--- config.mk ---
export PLATFORM = asap7
export DESIGN_NAME = touch_spi_responder
export DESIGN_NICKNAME = d
export VERILOG_FILES = /design/src/rtl/touch_spi_responder.sv
export SDC_FILE = /design/constraint.sdc
export NUM_CORES = 1
export LEC_CHECK = 0
export ABC_CLOCK_PERIOD_IN_PS = 1180
export BUFFER_PORTS_ARGS = -buffer_cell BUFx4_ASAP7_75t_R
export CAP_MARGIN = 20
export CELL_PAD_IN_SITES_DETAIL_PLACEMENT = 1
export CELL_PAD_IN_SITES_GLOBAL_PLACEMENT = 2
export CORE_UTILIZATION = 30
export CORNER = WC
export CTS_CLUSTER_SIZE = 12
export DETAILED_ROUTE_END_ITERATION = 8
export PLACE_DENSITY = 0.72
export SLEW_MARGIN = 20
export SYNTH_ARGS = -nofsm -noshare
export SYNTH_HDL_FRONTEND = slang
export SYNTH_SLANG_ARGS = --single-unit
--- constraint.sdc ---
# times in ps, capacitances in fF
create_clock -name MAX10_CLK1_50 -period 1180 [get_ports MAX10_CLK1_50]
set_clock_uncertainty 10 [all_clocks]
set_input_delay 59 -clock MAX10_CLK1_50 [delete_from_list [all_inputs] [get_ports MAX10_CLK1_50]]
set_output_delay 59 -clock MAX10_CLK1_50 [all_outputs]
set_load 2 [all_outputs]
--- src/rtl/touch_spi_responder.sv ---
// Touch-controller (ADS7843-style) SPI responder emulation.
// Clock/reset : MAX10_CLK1_50 (rising edge), rst_n (async, active-low)
// SPI side    : t_sck, t_cs (active-low), t_sdi in; t_sdo, t_irq (active-low) out
// Emulation   : x_value, y_value (12-bit results), pressed (pen-down) in
// Status      : last_cmd (last complete control byte), cmd_valid (1-clock pulse)
module touch_spi_responder #(
  parameter int unsigned SYNC_STAGES = 2
) (
  input  logic        MAX10_CLK1_50,
  input  logic        rst_n,
  input  logic        t_sck,
  input  logic        t_cs,
  input  logic        t_sdi,
  output logic        t_sdo,
  output logic        t_irq,
  input  logic [11:0] x_value,
  input  logic [11:0] y_value,
  input  logic        pressed,
  output logic [7:0]  last_cmd,
  output logic        cmd_valid
);

  localparam int unsigned CNT_W  = 5;
  localparam int unsigned DATA_W = 12;
  localparam int unsigned CMD_W  = 8;

  typedef enum logic [2:0] {IDLE, HUNT, CMD, DATA, TAIL} state_t;

  logic [SYNC_STAGES-1:0] sck_sync, cs_sync, sdi_sync;
  logic sck_q, cs_q;
  logic sck_s, cs_s, sdi_s;
  logic sck_rise_c, sck_fall_c, cs_rise_c, cs_fall_c;

  state_t             state, state_nxt;
  logic [CNT_W-1:0]   cnt, cnt_nxt;
  logic [CMD_W-2:0]   cmd_sr, cmd_nxt;
  logic [DATA_W-1:0]  data_sr, data_nxt;
  logic               sdo_nxt, irq_nxt, valid_nxt;
  logic [CMD_W-1:0]   last_nxt;
  logic [CMD_W-1:0]   byte_c;
  logic [DATA_W-1:0]  sel_c;

  // Input synchronizers; reset to 0 so a t_cs held low through reset
  // produces no falling edge afterwards.
  always_ff @(posedge MAX10_CLK1_50 or negedge rst_n) begin
    if (!rst_n) begin
      sck_sync <= '0;
      cs_sync  <= '0;
      sdi_sync <= '0;
      sck_q    <= 1'b0;
      cs_q     <= 1'b0;
    end else begin
      sck_sync <= {sck_sync[SYNC_STAGES-2:0], t_sck};
      cs_sync  <= {cs_sync[SYNC_STAGES-2:0], t_cs};
      sdi_sync <= {sdi_sync[SYNC_STAGES-2:0], t_sdi};
      sck_q    <= sck_s;
      cs_q     <= cs_s;
    end
  end

  assign sck_s      = sck_sync[SYNC_STAGES-1];
  assign cs_s       = cs_sync[SYNC_STAGES-1];
  assign sdi_s      = sdi_sync[SYNC_STAGES-1];
  assign sck_rise_c = sck_s & ~sck_q;
  assign sck_fall_c = ~sck_s & sck_q;
  assign cs_rise_c  = cs_s & ~cs_q;
  assign cs_fall_c  = ~cs_s & cs_q;

  // Control byte as it would look after the current bit is shifted in.
  assign byte_c = {cmd_sr, sdi_s};

  // Conversion result selection; 8-bit mode zeroes the low nibble so the
  // shifter naturally emits 0 after D4.
  always_comb begin
    sel_c = '0;
    case (byte_c[6:4])
      3'b101:  sel_c = x_value;
      3'b001:  sel_c = y_value;
      default: sel_c = '0;
    endcase
    if (byte_c[3]) sel_c[3:0] = 4'h0;
  end

  // State and output registers.
  always_ff @(posedge MAX10_CLK1_50 or negedge rst_n) begin
    if (!rst_n) begin
      state     <= IDLE;
      cnt       <= '0;
      cmd_sr    <= '0;
      data_sr   <= '0;
      t_sdo     <= 1'b0;
      t_irq     <= 1'b1;
      last_cmd  <= '0;
      cmd_valid <= 1'b0;
    end else begin
      state     <= state_nxt;
      cnt       <= cnt_nxt;
      cmd_sr    <= cmd_nxt;
      data_sr   <= data_nxt;
      t_sdo     <= sdo_nxt;
      t_irq     <= irq_nxt;
      last_cmd  <= last_nxt;
      cmd_valid <= valid_nxt;
    end
  end

  // Next-state and output logic; cnt counts rising edges from the start bit,
  // so on a falling edge it equals that falling edge's index.
  always_comb begin
    state_nxt = state;
    cnt_nxt   = cnt;
    cmd_nxt   = cmd_sr;
    data_nxt  = data_sr;
    sdo_nxt   = t_sdo;
    last_nxt  = last_cmd;
    valid_nxt = 1'b0;

    if (cs_rise_c) begin
      state_nxt = IDLE;
      cnt_nxt   = '0;
      cmd_nxt   = '0;
      data_nxt  = '0;
      sdo_nxt   = 1'b0;
    end else begin
      case (state)
        IDLE: begin
          if (cs_fall_c) begin
            state_nxt = HUNT;
            cnt_nxt   = '0;
            cmd_nxt   = '0;
          end
        end
        HUNT: begin
          if (sck_rise_c && sdi_s) begin
            state_nxt = CMD;
            cnt_nxt   = CNT_W'(1);
            cmd_nxt   = (CMD_W-1)'(1);
          end
        end
        CMD: begin
          if (sck_rise_c) begin
            cnt_nxt = cnt + CNT_W'(1);
            cmd_nxt = byte_c[CMD_W-2:0];
            if (cnt == CNT_W'(7)) begin
              state_nxt = DATA;
              last_nxt  = byte_c;
              valid_nxt = 1'b1;
              data_nxt  = sel_c;
            end
          end
        end
        DATA: begin
          if (sck_rise_c) begin
            cnt_nxt = cnt + CNT_W'(1);
            if (cnt == CNT_W'(20)) state_nxt = TAIL;
          end else if (sck_fall_c) begin
            if (cnt == CNT_W'(8)) begin
              sdo_nxt = 1'b0;
            end else begin
              sdo_nxt  = data_sr[DATA_W-1];
              data_nxt = {data_sr[DATA_W-2:0], 1'b0};
            end
          end
        end
        TAIL: begin
          if (sck_rise_c) begin
            if (cnt == CNT_W'(23)) begin
              state_nxt = HUNT;
              cnt_nxt   = '0;
              cmd_nxt   = '0;
            end else begin
              cnt_nxt = cnt + CNT_W'(1);
            end
          end else if (sck_fall_c) begin
            sdo_nxt = 1'b0;
          end
        end
        default: state_nxt = IDLE;
      endcase
    end

    // Pen IRQ is masked while a conversion frame is in progress.
    irq_nxt = ((state_nxt == IDLE) || (state_nxt == HUNT)) ? ~pressed : 1'b1;
  end

endmodule

## Word-level counts from Yosys, hierarchy flattened

Index checks and enable logic that the tools add are counted.

- Register bits after elaboration: 46
- Bits of input ports: 30
- Output and inout port bits: 11

- Add/sub/neg operators: 1
- Equality and inequality tests: 23
- Mux-type cells: 45
- Bitwise logic cells: 10
- Reduce and logical (&&, ||, !) cells: 14

Operator list:

| cell | number |
|---|---|
| two-way mux 12 bit | 6 |
| one-hot mux 12 bit (2 select lines) | 2 |
| two-way mux 7 bit | 6 |
| inequality test 3 bit, second input constant | 11 |
| two-way mux 5 bit | 6 |
| one-hot mux 7 bit (4 select lines) | 1 |
| two-way mux 3 bit | 9 |
| one-hot mux 5 bit (4 select lines) | 1 |
| one-hot mux 3 bit (5 select lines) | 1 |
| AND reduction 6 bit | 2 |
| two-way mux 1 bit | 11 |
| == test 5 bit, second input constant | 2 |
| AND reduction 5 bit | 2 |
| nonzero test 5 bit | 2 |
| == test 3 x 1 -> 1 bit, second input constant | 3 |
| == test 3 x 2 -> 1 bit, second input constant | 2 |
| == test 3 bit, second input constant | 2 |
| zero test 3 bit | 2 |
| NOT 1 bit | 6 |
| nonzero test 3 bit | 2 |
| adder 5 x 1 -> 5 bit, second input constant | 1 |
| == test 5 x 3 -> 1 bit, second input constant | 1 |
| == test 5 x 4 -> 1 bit, second input constant | 1 |
| AND 1 bit | 4 |
| other kinds (7) | 7 |

## Logic depth before layout (Yosys ltp)

Gate-level depths: netlist of the first run.

- Depth in word-level cells: 9
- Gate-level depth with buffers: 9

## Worst setup path before layout of the first run

No wires, ideal clock.

- Kind: register to register
- From: register state[0]
- To: register cmd_sr[0]
- Setup time: 35.4 ps
- Arrival: 422.9 ps
- Required time: 1134.6 ps
- Path slack: 711.7 ps
- Cell stages (with the launch flop): 8
- Path buffers: 1
- Period minus slack after synthesis: 468.3 ps
- Cell sequence: DFFASRHQNx1 -> NAND2x1 -> NOR2x1 -> OA211x2 -> AO221x1 -> BUFx6f -> OR4x1 -> NAND2x2

- Cells in the longest elaborated chain, start to end: 3

RTL lines:

| element | line | source |
|---|---|---|
| start, declared | 34 | `state_t state, state_nxt;` |
| start signal, assigned | 96 | `state <= state_nxt;` |
| == test 3 bit (tied with other cells) | 125 | `case (state)` |
| inequality test 3 bit (no source line) (tied with other cells) | - |  |
| AND reduction 6 bit (no source line) / two-way mux 7 bit (equally long branches) | - |  |
| end signal, assigned | 98 | `cmd_sr <= cmd_nxt;` |
| end, declared | 36 | `logic [CMD_W-2:0] cmd_sr, cmd_nxt;` |

Parallel ways exist; a longest one is shown, timed or not.
A chain may end at the register's enable or synchronous reset.

## Worst setup path after layout of the first run

- From: register state[2]
- To: register data_sr[3]

- Cells in the longest elaborated chain, start to end: 3

RTL lines:

| element | line | source |
|---|---|---|
| == test 3 x 2 -> 1 bit | 125 |  |
| inequality test 3 bit (no source line) (tied with other cells) | - |  |
| AND reduction 6 bit (no source line) / two-way mux 12 bit (equally long branches) | - |  |
| end signal, assigned | 99 | `data_sr <= data_nxt;` |
| end, declared | 37 | `logic [DATA_W-1:0] data_sr, data_nxt;` |

Parallel ways exist; a longest one is shown, timed or not.

==> results of run 1 <==
## layer usage
layer / track usage / routed length (µm)
M7: 0 / 0
M6: 0 / 0
M5: 0.01770 / 26
M4: 0.01560 / 45
M3: 0.1089 / 384
M2: 0.1350 / 342
## power by group
group	switching, mW	leakage [nW]	internal (mW)
Sequential	0.00784	97.1	0.0373
Combinational	0.0234	374	0.0219
Clock	0.0118	13.7	0.00880
## state kept, by name (all words and copies together), names as in the netlist
name       count
data_sr       12
sdi_sync       2
t_irq          1
sck_q          1
t_sdo          1
cs_q           1
sck_sync       2
cmd_valid      1
state          3
cs_sync        2
cmd_sr         7
last_cmd       8
cnt            5
## path summary, 6_finish.rpt
check                                 from          end  slack (ps)  depth (start not counted)
worst max-delay path              state[2]   data_sr[3]         503                          6
worst min-delay path                 rst_n  data_sr[10]          13                          2
worst max register to register    state[2]   data_sr[3]         503                          6
worst min register to register  cs_sync[0]   cs_sync[1]          57                          1
max in group asynchronous            rst_n        t_irq        1054                          2
min in group MAX10_CLK1_50         pressed        t_irq          21                          4
## through the flow
step,cells,utilization
after floorplan,324,-
after global placement,430,0.3649
after detailed placement,430,0.3649
after CTS,447,0.3768
after global routing,447,0.3768
final,447,0.3768
## synthesized netlist by cell type, types with 2 or more instances
master and n:
DFFASRHQNx1 46, AOI21x1 21, AO21x2 2, AO21x1 13
OAI21x1 6, OR4x1 4, BUFx2 5, INVx2 2
OR5x1 2, NAND2x1 22, INVx1 34, NOR2x1 6
OA21x2 33, OR3x1 16, AO22x1 3, AND3x1 8
BUFx6f 5, AND2x2 20, OR2x2 2, OA211x2 6
BUFx3 4, NOR3x1 3
## final cells by class
type / count / area (µm²) / area share
Tap cell: 82 / 2.391 / 0.05055
Timing Repair Buffer: 49 / 4.739 / 0.1002
Tie cell: 46 / 2.012 / 0.04254
Clock buffer: 6 / 0.6853 / 0.01449
Inverter: 36 / 1.604 / 0.03391
Multi-Input combinational cell: 180 / 18.28 / 0.3866
Clock inverter: 2 / 0.1458 / 0.003083
Sequential cell: 46 / 17.44 / 0.3687
## layout by cell type (no fill, tap or decap), types with 4 or more instances in the layout
master       instances
OA21x2              33
AOI21x1             21
OR4x1                4
NOR2x1               6
BUFx4               45
AND2x2              20
AO21x1              13
INVx1               34
TIEHIx1             46
BUFx2                9
AND3x1               8
DFFASRHQNx1         46
OR3x1               16
OAI21x1              6
NAND2x1             22
OA211x2              6
## timing repair
item / 4_1_cts / 5_1_grt
hold endpoints to repair: 49 / 0
hold buffers: 9 / 0
setup endpoints to repair: 0 / 0
## kinds of logic (layout without fill, tap and decap cells)
family	after synthesis	in the layout
other	1	46
and+or+nand+nor	92	92
buffers and inverters	52	93
AOI/OAI and AO/OA	88	88
DFF	46	46
## worst max-delay path, stage by stage, from the launching register on
cell         delay [ps]
DFFASRHQNx1         142
INVx1                44
OR3x1                98
OA211x2              87
AOI221x1             96
INVx1               126
AO21x2               66
==> results_dict.tcl, run 1 <==
set metrics [dict create \
    finalInstanceArea_um2 47.30 \
    worstPathMaxFanout 13 \
    avgSynthCellArea_um2 0.1399 \
    fp-row-count 41 \
    fillers 759 \
    final_nets 394 \
    first_global_vias 2597 \
    power_density_mw_per_mm2 2359 \
    yosys_register_bits 46 \
    synth_comb_area_leader "compound AO/OA/AOI/OAI gates" \
    ys_async_sr_fraction 1.000 \
    die_area_um2 179.8 \
    yosysTopAreaCell "DFFASRHQNx1" \
    port_buffers 40 \
    clock-sinks 46 \
    grt_pass1_wl_um 1294 \
    slew_headroom 0.3208 \
    synth_simple_gate_area_frac 0.2226 \
    crit_path_end_kind "flip-flop" \
    drive_gt1_frac 0.3534 \
    areaGrowthSynthToFinish_pct 21.14 \
    die_w_um 13.41 \
    yosysUniqueCellTypes 38 \
    yosys.area.top_type_share 0.4466 \
    crit_path_start_kind "flip-flop" \
    num_vias 2776 \
    slew_viol_final 0 \
    routed_via_density 6.210 \
    synthXorXnorAreaFrac 0 \
    synth_compound_area_frac 0.2457 \
    insertion_delay_ps 84 \
    crit_required_ps 1248 \
    worst_pin_slew_ps 217.3 \
    synthTopCellsByArea "DFFASRHQNx1 (45%), OA21x2 (8.6%), AOI21x1 (6.3%)" \
    period_needed_ps 677.4 \
    dpl.hpwl_um 580 \
    gp_congestion 0.5064 \
    chipHeight_um 13.41 \
    setup_viol 0 \
    p_total_uw 111.6 \
    cap_viol_max_count 0 \
    routed_wl_um 797 \
    ys_seq_area_frac 0.4466 \
    yosys_warnings 1 \
    cts_buffers 5 \
    start_util 0.3110 \
    synthCells 279 \
    drc 0 \
    pre_cts_slack_ps 507.1 \
    hold_viol_final 0 \
    fmax_mhz 1476 \
    grt_use_total 0.05645 \
    status "completed" \
    fin_ws_ps 502.6 \
    critPathArrivalTime_ps 746 \
    cts_resized 0 \
    grt_setup_unrepaired "no" \
    cts.path.max_buffers 2 \
    diodes 0 \
    h-tree-depth 2 \
    pin_count 41 \
    coreArea_um2 125.5 \
    overflow 0 \
    hold_path_class "primary input to async pin" \
    fin_setup_tns_ps 0 \
    synthAdderAreaFrac 0 \
    initialDrtViolationCount 25 \
    postRouteAntennaNets 0 \
    grt_max_degree 47 \
    placed_area_um2 45.81 \
    period_share 0.5740 \
    synth_ff_type "DFFASRHQNx1" \
    synth.cell_area_um2 39.05 \
    p_leak_nw 484.7 \
    dr.pass1.iters 2 \
    crit_type "flip-flop to flip-flop" \
    cts_setup_buffers 0 \
    routedWlPerCell_um 1.783 \
    cts_tree "built" \
    cts_root_buf "BUFx4" \
    ir_drop_mv 0.6270 \
    whs_ps 13.45 \
    clk_pin_slew_worst_paths_ps 40 \
]
No activity file was read; power rests on OpenSTA's default activity.
==> inputs of run 2 (changes only) <==
--- a/config.mk
+++ b/config.mk
@@ -5,7 +5,7 @@
 export SDC_FILE = /design/constraint.sdc
 export NUM_CORES = 1
 export LEC_CHECK = 0
-export ABC_CLOCK_PERIOD_IN_PS = 1180
+export ABC_CLOCK_PERIOD_IN_PS = 700
 export BUFFER_PORTS_ARGS = -buffer_cell BUFx4_ASAP7_75t_R
 export CAP_MARGIN = 20
 export CELL_PAD_IN_SITES_DETAIL_PLACEMENT = 1
==> constraint.sdc (replaced) <==
# times in ps, capacitances in fF
create_clock -name MAX10_CLK1_50 -period 700 [get_ports MAX10_CLK1_50]
set_clock_uncertainty 10 [all_clocks]
set_input_delay 35 -clock MAX10_CLK1_50 [delete_from_list [all_inputs] [get_ports MAX10_CLK1_50]]
set_output_delay 35 -clock MAX10_CLK1_50 [all_outputs]
set_load 2 [all_outputs]
==> results_dict.tcl, run 2 (synthesized netlist as in run 1, its figures left out) <==
set metrics [dict create \
    status "completed" \
    clock-sinks 46 \
    reg.largest.list "data_sr (12), last_cmd (8), cmd_sr (7)" \
    postRouteAntennaNets 0 \
    final_cell_mix "DFFASRHQNx1 (46), TIEHIx1 (46), BUFx4 (45)" \
    worstPathMaxFanout 13 \
    initialDrtViolationCount 73 \
    fin_ws_ps 120.5 \
    crit_type "flip-flop to flip-flop" \
    dr.pass1.iters 3 \
    grt_max_degree 46 \
    routed_via_density 6.066 \
    final_nets 404 \
    slew_headroom 0.3249 \
    chipHeight_um 13.41 \
    port_buffers 40 \
    period_needed_ps 579.5 \
    overflow 0 \
    crit_path_start_kind "flip-flop" \
    p_leak_nw 500.4 \
    power_density_mw_per_mm2 3998 \
    ir_drop_mv 1.209 \
    insertion_delay_ps 83 \
    rrSetupSlack_ps 121 \
    grt_use_total 0.05618 \
    fp-row-count 41 \
    routedWlPerCell_um 1.761 \
    crit_slowest_cell "DFFASRHQNx1" \
    cts_tree "built" \
    largest_register "data_sr" \
    worstPathBufferInverterCount 2 \
    crit_path_end_kind "flip-flop" \
    ctsHoldBuffers 17 \
    fin_setup_tns_ps 0 \
    largest_register_ffs 12 \
    num_vias 2772 \
    h-tree-depth 2 \
    dpl.hpwl_um 576.5 \
    critPathArrivalTime_ps 626 \
    first_global_vias 2599 \
    cts_setup_buffers 0 \
    pin_count 41 \
    grt_setup_unrepaired "no" \
    gp_congestion 0.5099 \
    setup_viol 0 \
    crit_path_cell_trace "INVx1, OR3x1, OA211x2, AOI221x1, BUFx2, AND4x2, AO21x1" \
    pre_cts_slack_ps 123.3 \
    coreArea_um2 125.5 \
    grt_pass1_wl_um 1295 \
    start_util 0.3110 \
    die_area_um2 179.8 \
    areaGrowthSynthToFinish_pct 23.56 \
    clk_pin_slew_worst_paths_ps 39 \
    drc 0 \
    worst_pin_slew_ps 216.0 \
    diodes 0 \
    fmax_mhz 1726 \
    period_share 0.8278 \
    routed_wl_um 805 \
    critical-path-max-stage-delay_ps 144 \
    drive_gt1_frac 0.3707 \
    cts.path.max_buffers 2 \
    cp_top_family "simple AND/OR/NAND/NOR gates" \
    slew_viol_final 0 \
    die_w_um 13.41 \
    cts_root_buf "BUFx4" \
    crit_required_ps 746 \
    hold_path_class "primary input to async pin" \
    cts_buffers 5 \
    cap_viol_max_count 0 \
    hold_viol_final 0 \
]
-- run 2: worst paths after layout --
| kind | depth (start not counted) | endpoint | start |
|---|---|---|---|
| hold / removal | 5 | t_irq | rst_n |
| setup reg to reg | 7 | data_sr[0] | state[2] |
| setup / recovery | 7 | data_sr[0] | state[2] |
| min in group MAX10_CLK1_50 | 5 | t_irq | pressed |
| max in group asynchronous | 5 | sck_sync[0] | rst_n |
| hold reg to reg | 1 | cs_sync[1] | cs_sync[0] |
-- run 2: per-stage QoR --
step                cells  area (µm²)  total power [mW]  utilization  hold slack (ps)
floorplan             324       41.01            0.1480            -           -17.84
global placement      432       45.96            0.1538       0.3661            43.50
detailed placement    432       45.96            0.1544       0.3661            43.62
CTS                   457       48.25            0.1949       0.3843            14.93
global route          457       48.25            0.2019       0.3843            15.78
finish                457       48.25            0.1929       0.3843            18.50
-- run 2: routing by layer --
| metal | global-route usage | part of all wire | vias up | wire length (µm) |
|---|---|---|---|---|
| M7 | 0 | 0 | - | 0 |
| M6 | 0 | 0 | 0 | 0 |
| M5 | 0.01816 | 0.032 | 0 | 26 |
| M4 | 0.01627 | 0.048 | 24 | 39 |
| M3 | 0.1115 | 0.49 | 91 | 394 |
| M2 | 0.1295 | 0.43 | 1572 | 344 |
| M1 | - | - | 1085 | - |
-- run 2: tightest hold or removal path: cells and delay by family --
family / cells / cell delay (ps)
buf+inv: 5 / 125
-- run 2: area by class of cell --
class	count	area, µm²
multi-input combinational	180	18.28
fill	772	77.29
timing repair buffer	59	5.540
clock inverter	1	0.08748
sequential	46	17.44
clock buffer	7	0.8894
tap	82	2.391
inverter	36	1.604
tie	46	2.012
-- run 2: power breakdown --
part / switching, mW / internal [mW]
Clock: 0.0196 / 0.0191
Sequential: 0.0126 / 0.0629
Combinational: 0.0403 / 0.0379
Total: 0.0725 / 0.120
==> inputs of run 3 (changes only) <==
--- a/config.mk
+++ b/config.mk
@@ -5,7 +5,7 @@
 export SDC_FILE = /design/constraint.sdc
 export NUM_CORES = 1
 export LEC_CHECK = 0
-export ABC_CLOCK_PERIOD_IN_PS = 700
+export ABC_CLOCK_PERIOD_IN_PS = 473
 export BUFFER_PORTS_ARGS = -buffer_cell BUFx4_ASAP7_75t_R
 export CAP_MARGIN = 20
 export CELL_PAD_IN_SITES_DETAIL_PLACEMENT = 1
@@ -14,7 +14,7 @@
 export CORNER = WC
 export CTS_CLUSTER_SIZE = 12
 export DETAILED_ROUTE_END_ITERATION = 8
-export PLACE_DENSITY = 0.72
+export PLACE_DENSITY = 0.75
 export SLEW_MARGIN = 20
 export SYNTH_ARGS = -nofsm -noshare
 export SYNTH_HDL_FRONTEND = slang
==> constraint.sdc (replaced) <==
# times in ps, capacitances in fF
create_clock -name MAX10_CLK1_50 -period 473 [get_ports MAX10_CLK1_50]
set_clock_uncertainty 10 [all_clocks]
set_input_delay 23.65 -clock MAX10_CLK1_50 [delete_from_list [all_inputs] [get_ports MAX10_CLK1_50]]
set_output_delay 23.65 -clock MAX10_CLK1_50 [all_outputs]
set_load 2 [all_outputs]
==> results_dict.tcl, run 3 (synthesized netlist as in run 1, its figures left out) <==
set metrics [dict create \
    status "completed" \
    insertion_delay_ps 85 \
    crit_path_end_kind "flip-flop" \
    hold_path_class "primary input to async pin" \
    reg.largest.list "data_sr (12), last_cmd (8), cmd_sr (7)" \
    slew_headroom 0.4026 \
    cts.path.max_buffers 2 \
    diodes 0 \
    largest_register "data_sr" \
    fillers 810 \
    die_area_um2 179.8 \
    grt_use_total 0.05805 \
    fin_ws_ps 16.57 \
    drive_gt1_frac 0.4169 \
    postRouteAntennaNets 0 \
    period_needed_ps 456.4 \
    gp_congestion 0.5085 \
    h-tree-depth 2 \
    areaGrowthSynthToFinish_pct 28.87 \
    largest_register_ffs 12 \
    whs_ps 4.046 \
    dr.pass1.iters 3 \
    port_buffers 40 \
    cap_viol_max_count 0 \
    crit_required_ps 518 \
    coreArea_um2 125.5 \
    fp-row-count 41 \
    start_util 0.3110 \
    overflow 0 \
    p_leak_nw 540.8 \
    grt_setup_unrepaired "no" \
    timing.rr.end "cnt[2]" \
    initialDrtViolationCount 66 \
    pin_count 41 \
    worst_pin_slew_ps 191.2 \
    rr_startpoint "state[1]" \
    grt_max_degree 46 \
    clock-sinks 46 \
    cts_root_buf "BUFx4" \
    drc 0 \
    worstPathMaxFanout 8 \
    critPathArrivalTime_ps 501 \
    ir_drop_mv 1.558 \
    setup_viol 0 \
    dpl.hpwl_um 623.8 \
    pre_cts_slack_ps 2.655 \
    slew_viol_final 0 \
    final_util 0.4008 \
    hold_viol_final 0 \
    num_vias 2883 \
    crit_type "flip-flop to flip-flop" \
    clk_pin_slew_worst_paths_ps 43 \
    routed_wl_um 819 \
    final_cell_mix "DFFASRHQNx1 (46), TIEHIx1 (46), BUFx4 (45)" \
    routedWlPerCell_um 1.689 \
    rrSetupSlack_ps 17 \
    first_global_vias 2869 \
    die_w_um 13.41 \
    rr_worst_depth 6 \
    fin_setup_tns_ps 0 \
    chipHeight_um 13.41 \
    cts_buffers 5 \
    routed_via_density 5.944 \
    crit_path_start_kind "flip-flop" \
    fmax_mhz 2191 \
    cts_tree "built" \
    power_density_mw_per_mm2 5784 \
    period_share 0.9650 \
    final_nets 432 \
    grt_pass1_wl_um 1356 \
]
[run 3: worst max path at each step]
| stage | endpoint | start | depth (start not counted) | slack (ps) |
|---|---|---|---|---|
| after floorplan | cmd_sr[0] | state[0] | 7 | 5 |
| after global placement | cnt[2] | state[1] | 6 | 11 |
| after detailed placement | cnt[2] | state[1] | 6 | 3 |
| after CTS | cnt[2] | state[1] | 6 | 6 |
| after global routing | cmd_sr[4] | state[0] | 7 | 2 |
| final | cnt[2] | state[1] | 6 | 17 |
[run 3: routing by layer]
layer	part of all wire	vias to the layer above	wire, µm	global-route usage
M1	-	1141	-	-
M2	0.41	1610	334	0.1312
M3	0.50	104	408	0.1187
M4	0.060	28	49	0.01605
M5	0.032	0	26	0.01770
M6	0	0	0	0
M7	0	-	0	0
[run 3: critical path, stage by stage, from the launching register on]
cell         delay (ps)
DFFASRHQNx1         128
AND2x2               54
AND2x2               32
AO21x1               35
AO21x2               55
OR5x2                91
AOI21x1              20
[run 3: final cells by class]
type | count | area, µm² | area share
clock inverter | 3 | 0.3062 | 0.006085
sequential | 46 | 17.44 | 0.3466
timing repair buffer | 87 | 7.757 | 0.1542
tap | 82 | 2.391 | 0.04752
multi-input combinational | 180 | 18.30 | 0.3637
clock buffer | 5 | 0.5103 | 0.01014
tie | 46 | 2.012 | 0.03999
inverter | 36 | 1.604 | 0.03187
[run 3: where the power goes]
group	switching, mW	leakage [nW]	internal, mW
combinational	0.0643	430	0.0660
clock	0.0324	13.6	0.0183
sequential	0.0165	97.1	0.0930
[run 3: metrics by stage]
step           cell area [µm²]  total power [mW]  std cells
2_1_floorplan            41.01            0.2188        324
3_3_place_gp             48.07            0.2384        459
3_5_place_dp             48.07            0.2400        459
4_1_cts                  50.27            0.2940        485
5_1_grt                  50.32            0.3053        485
6_report                 50.32            0.2910        485
[run 3: timing repair]
item / 4_1_cts / 5_1_grt
gates cloned: 0 / 0
endpoints found under the setup margin: 1 / 5
hold buffers: 17 / 0
setup buffers: 1 / 0
endpoints found under the hold margin: 50 / 0
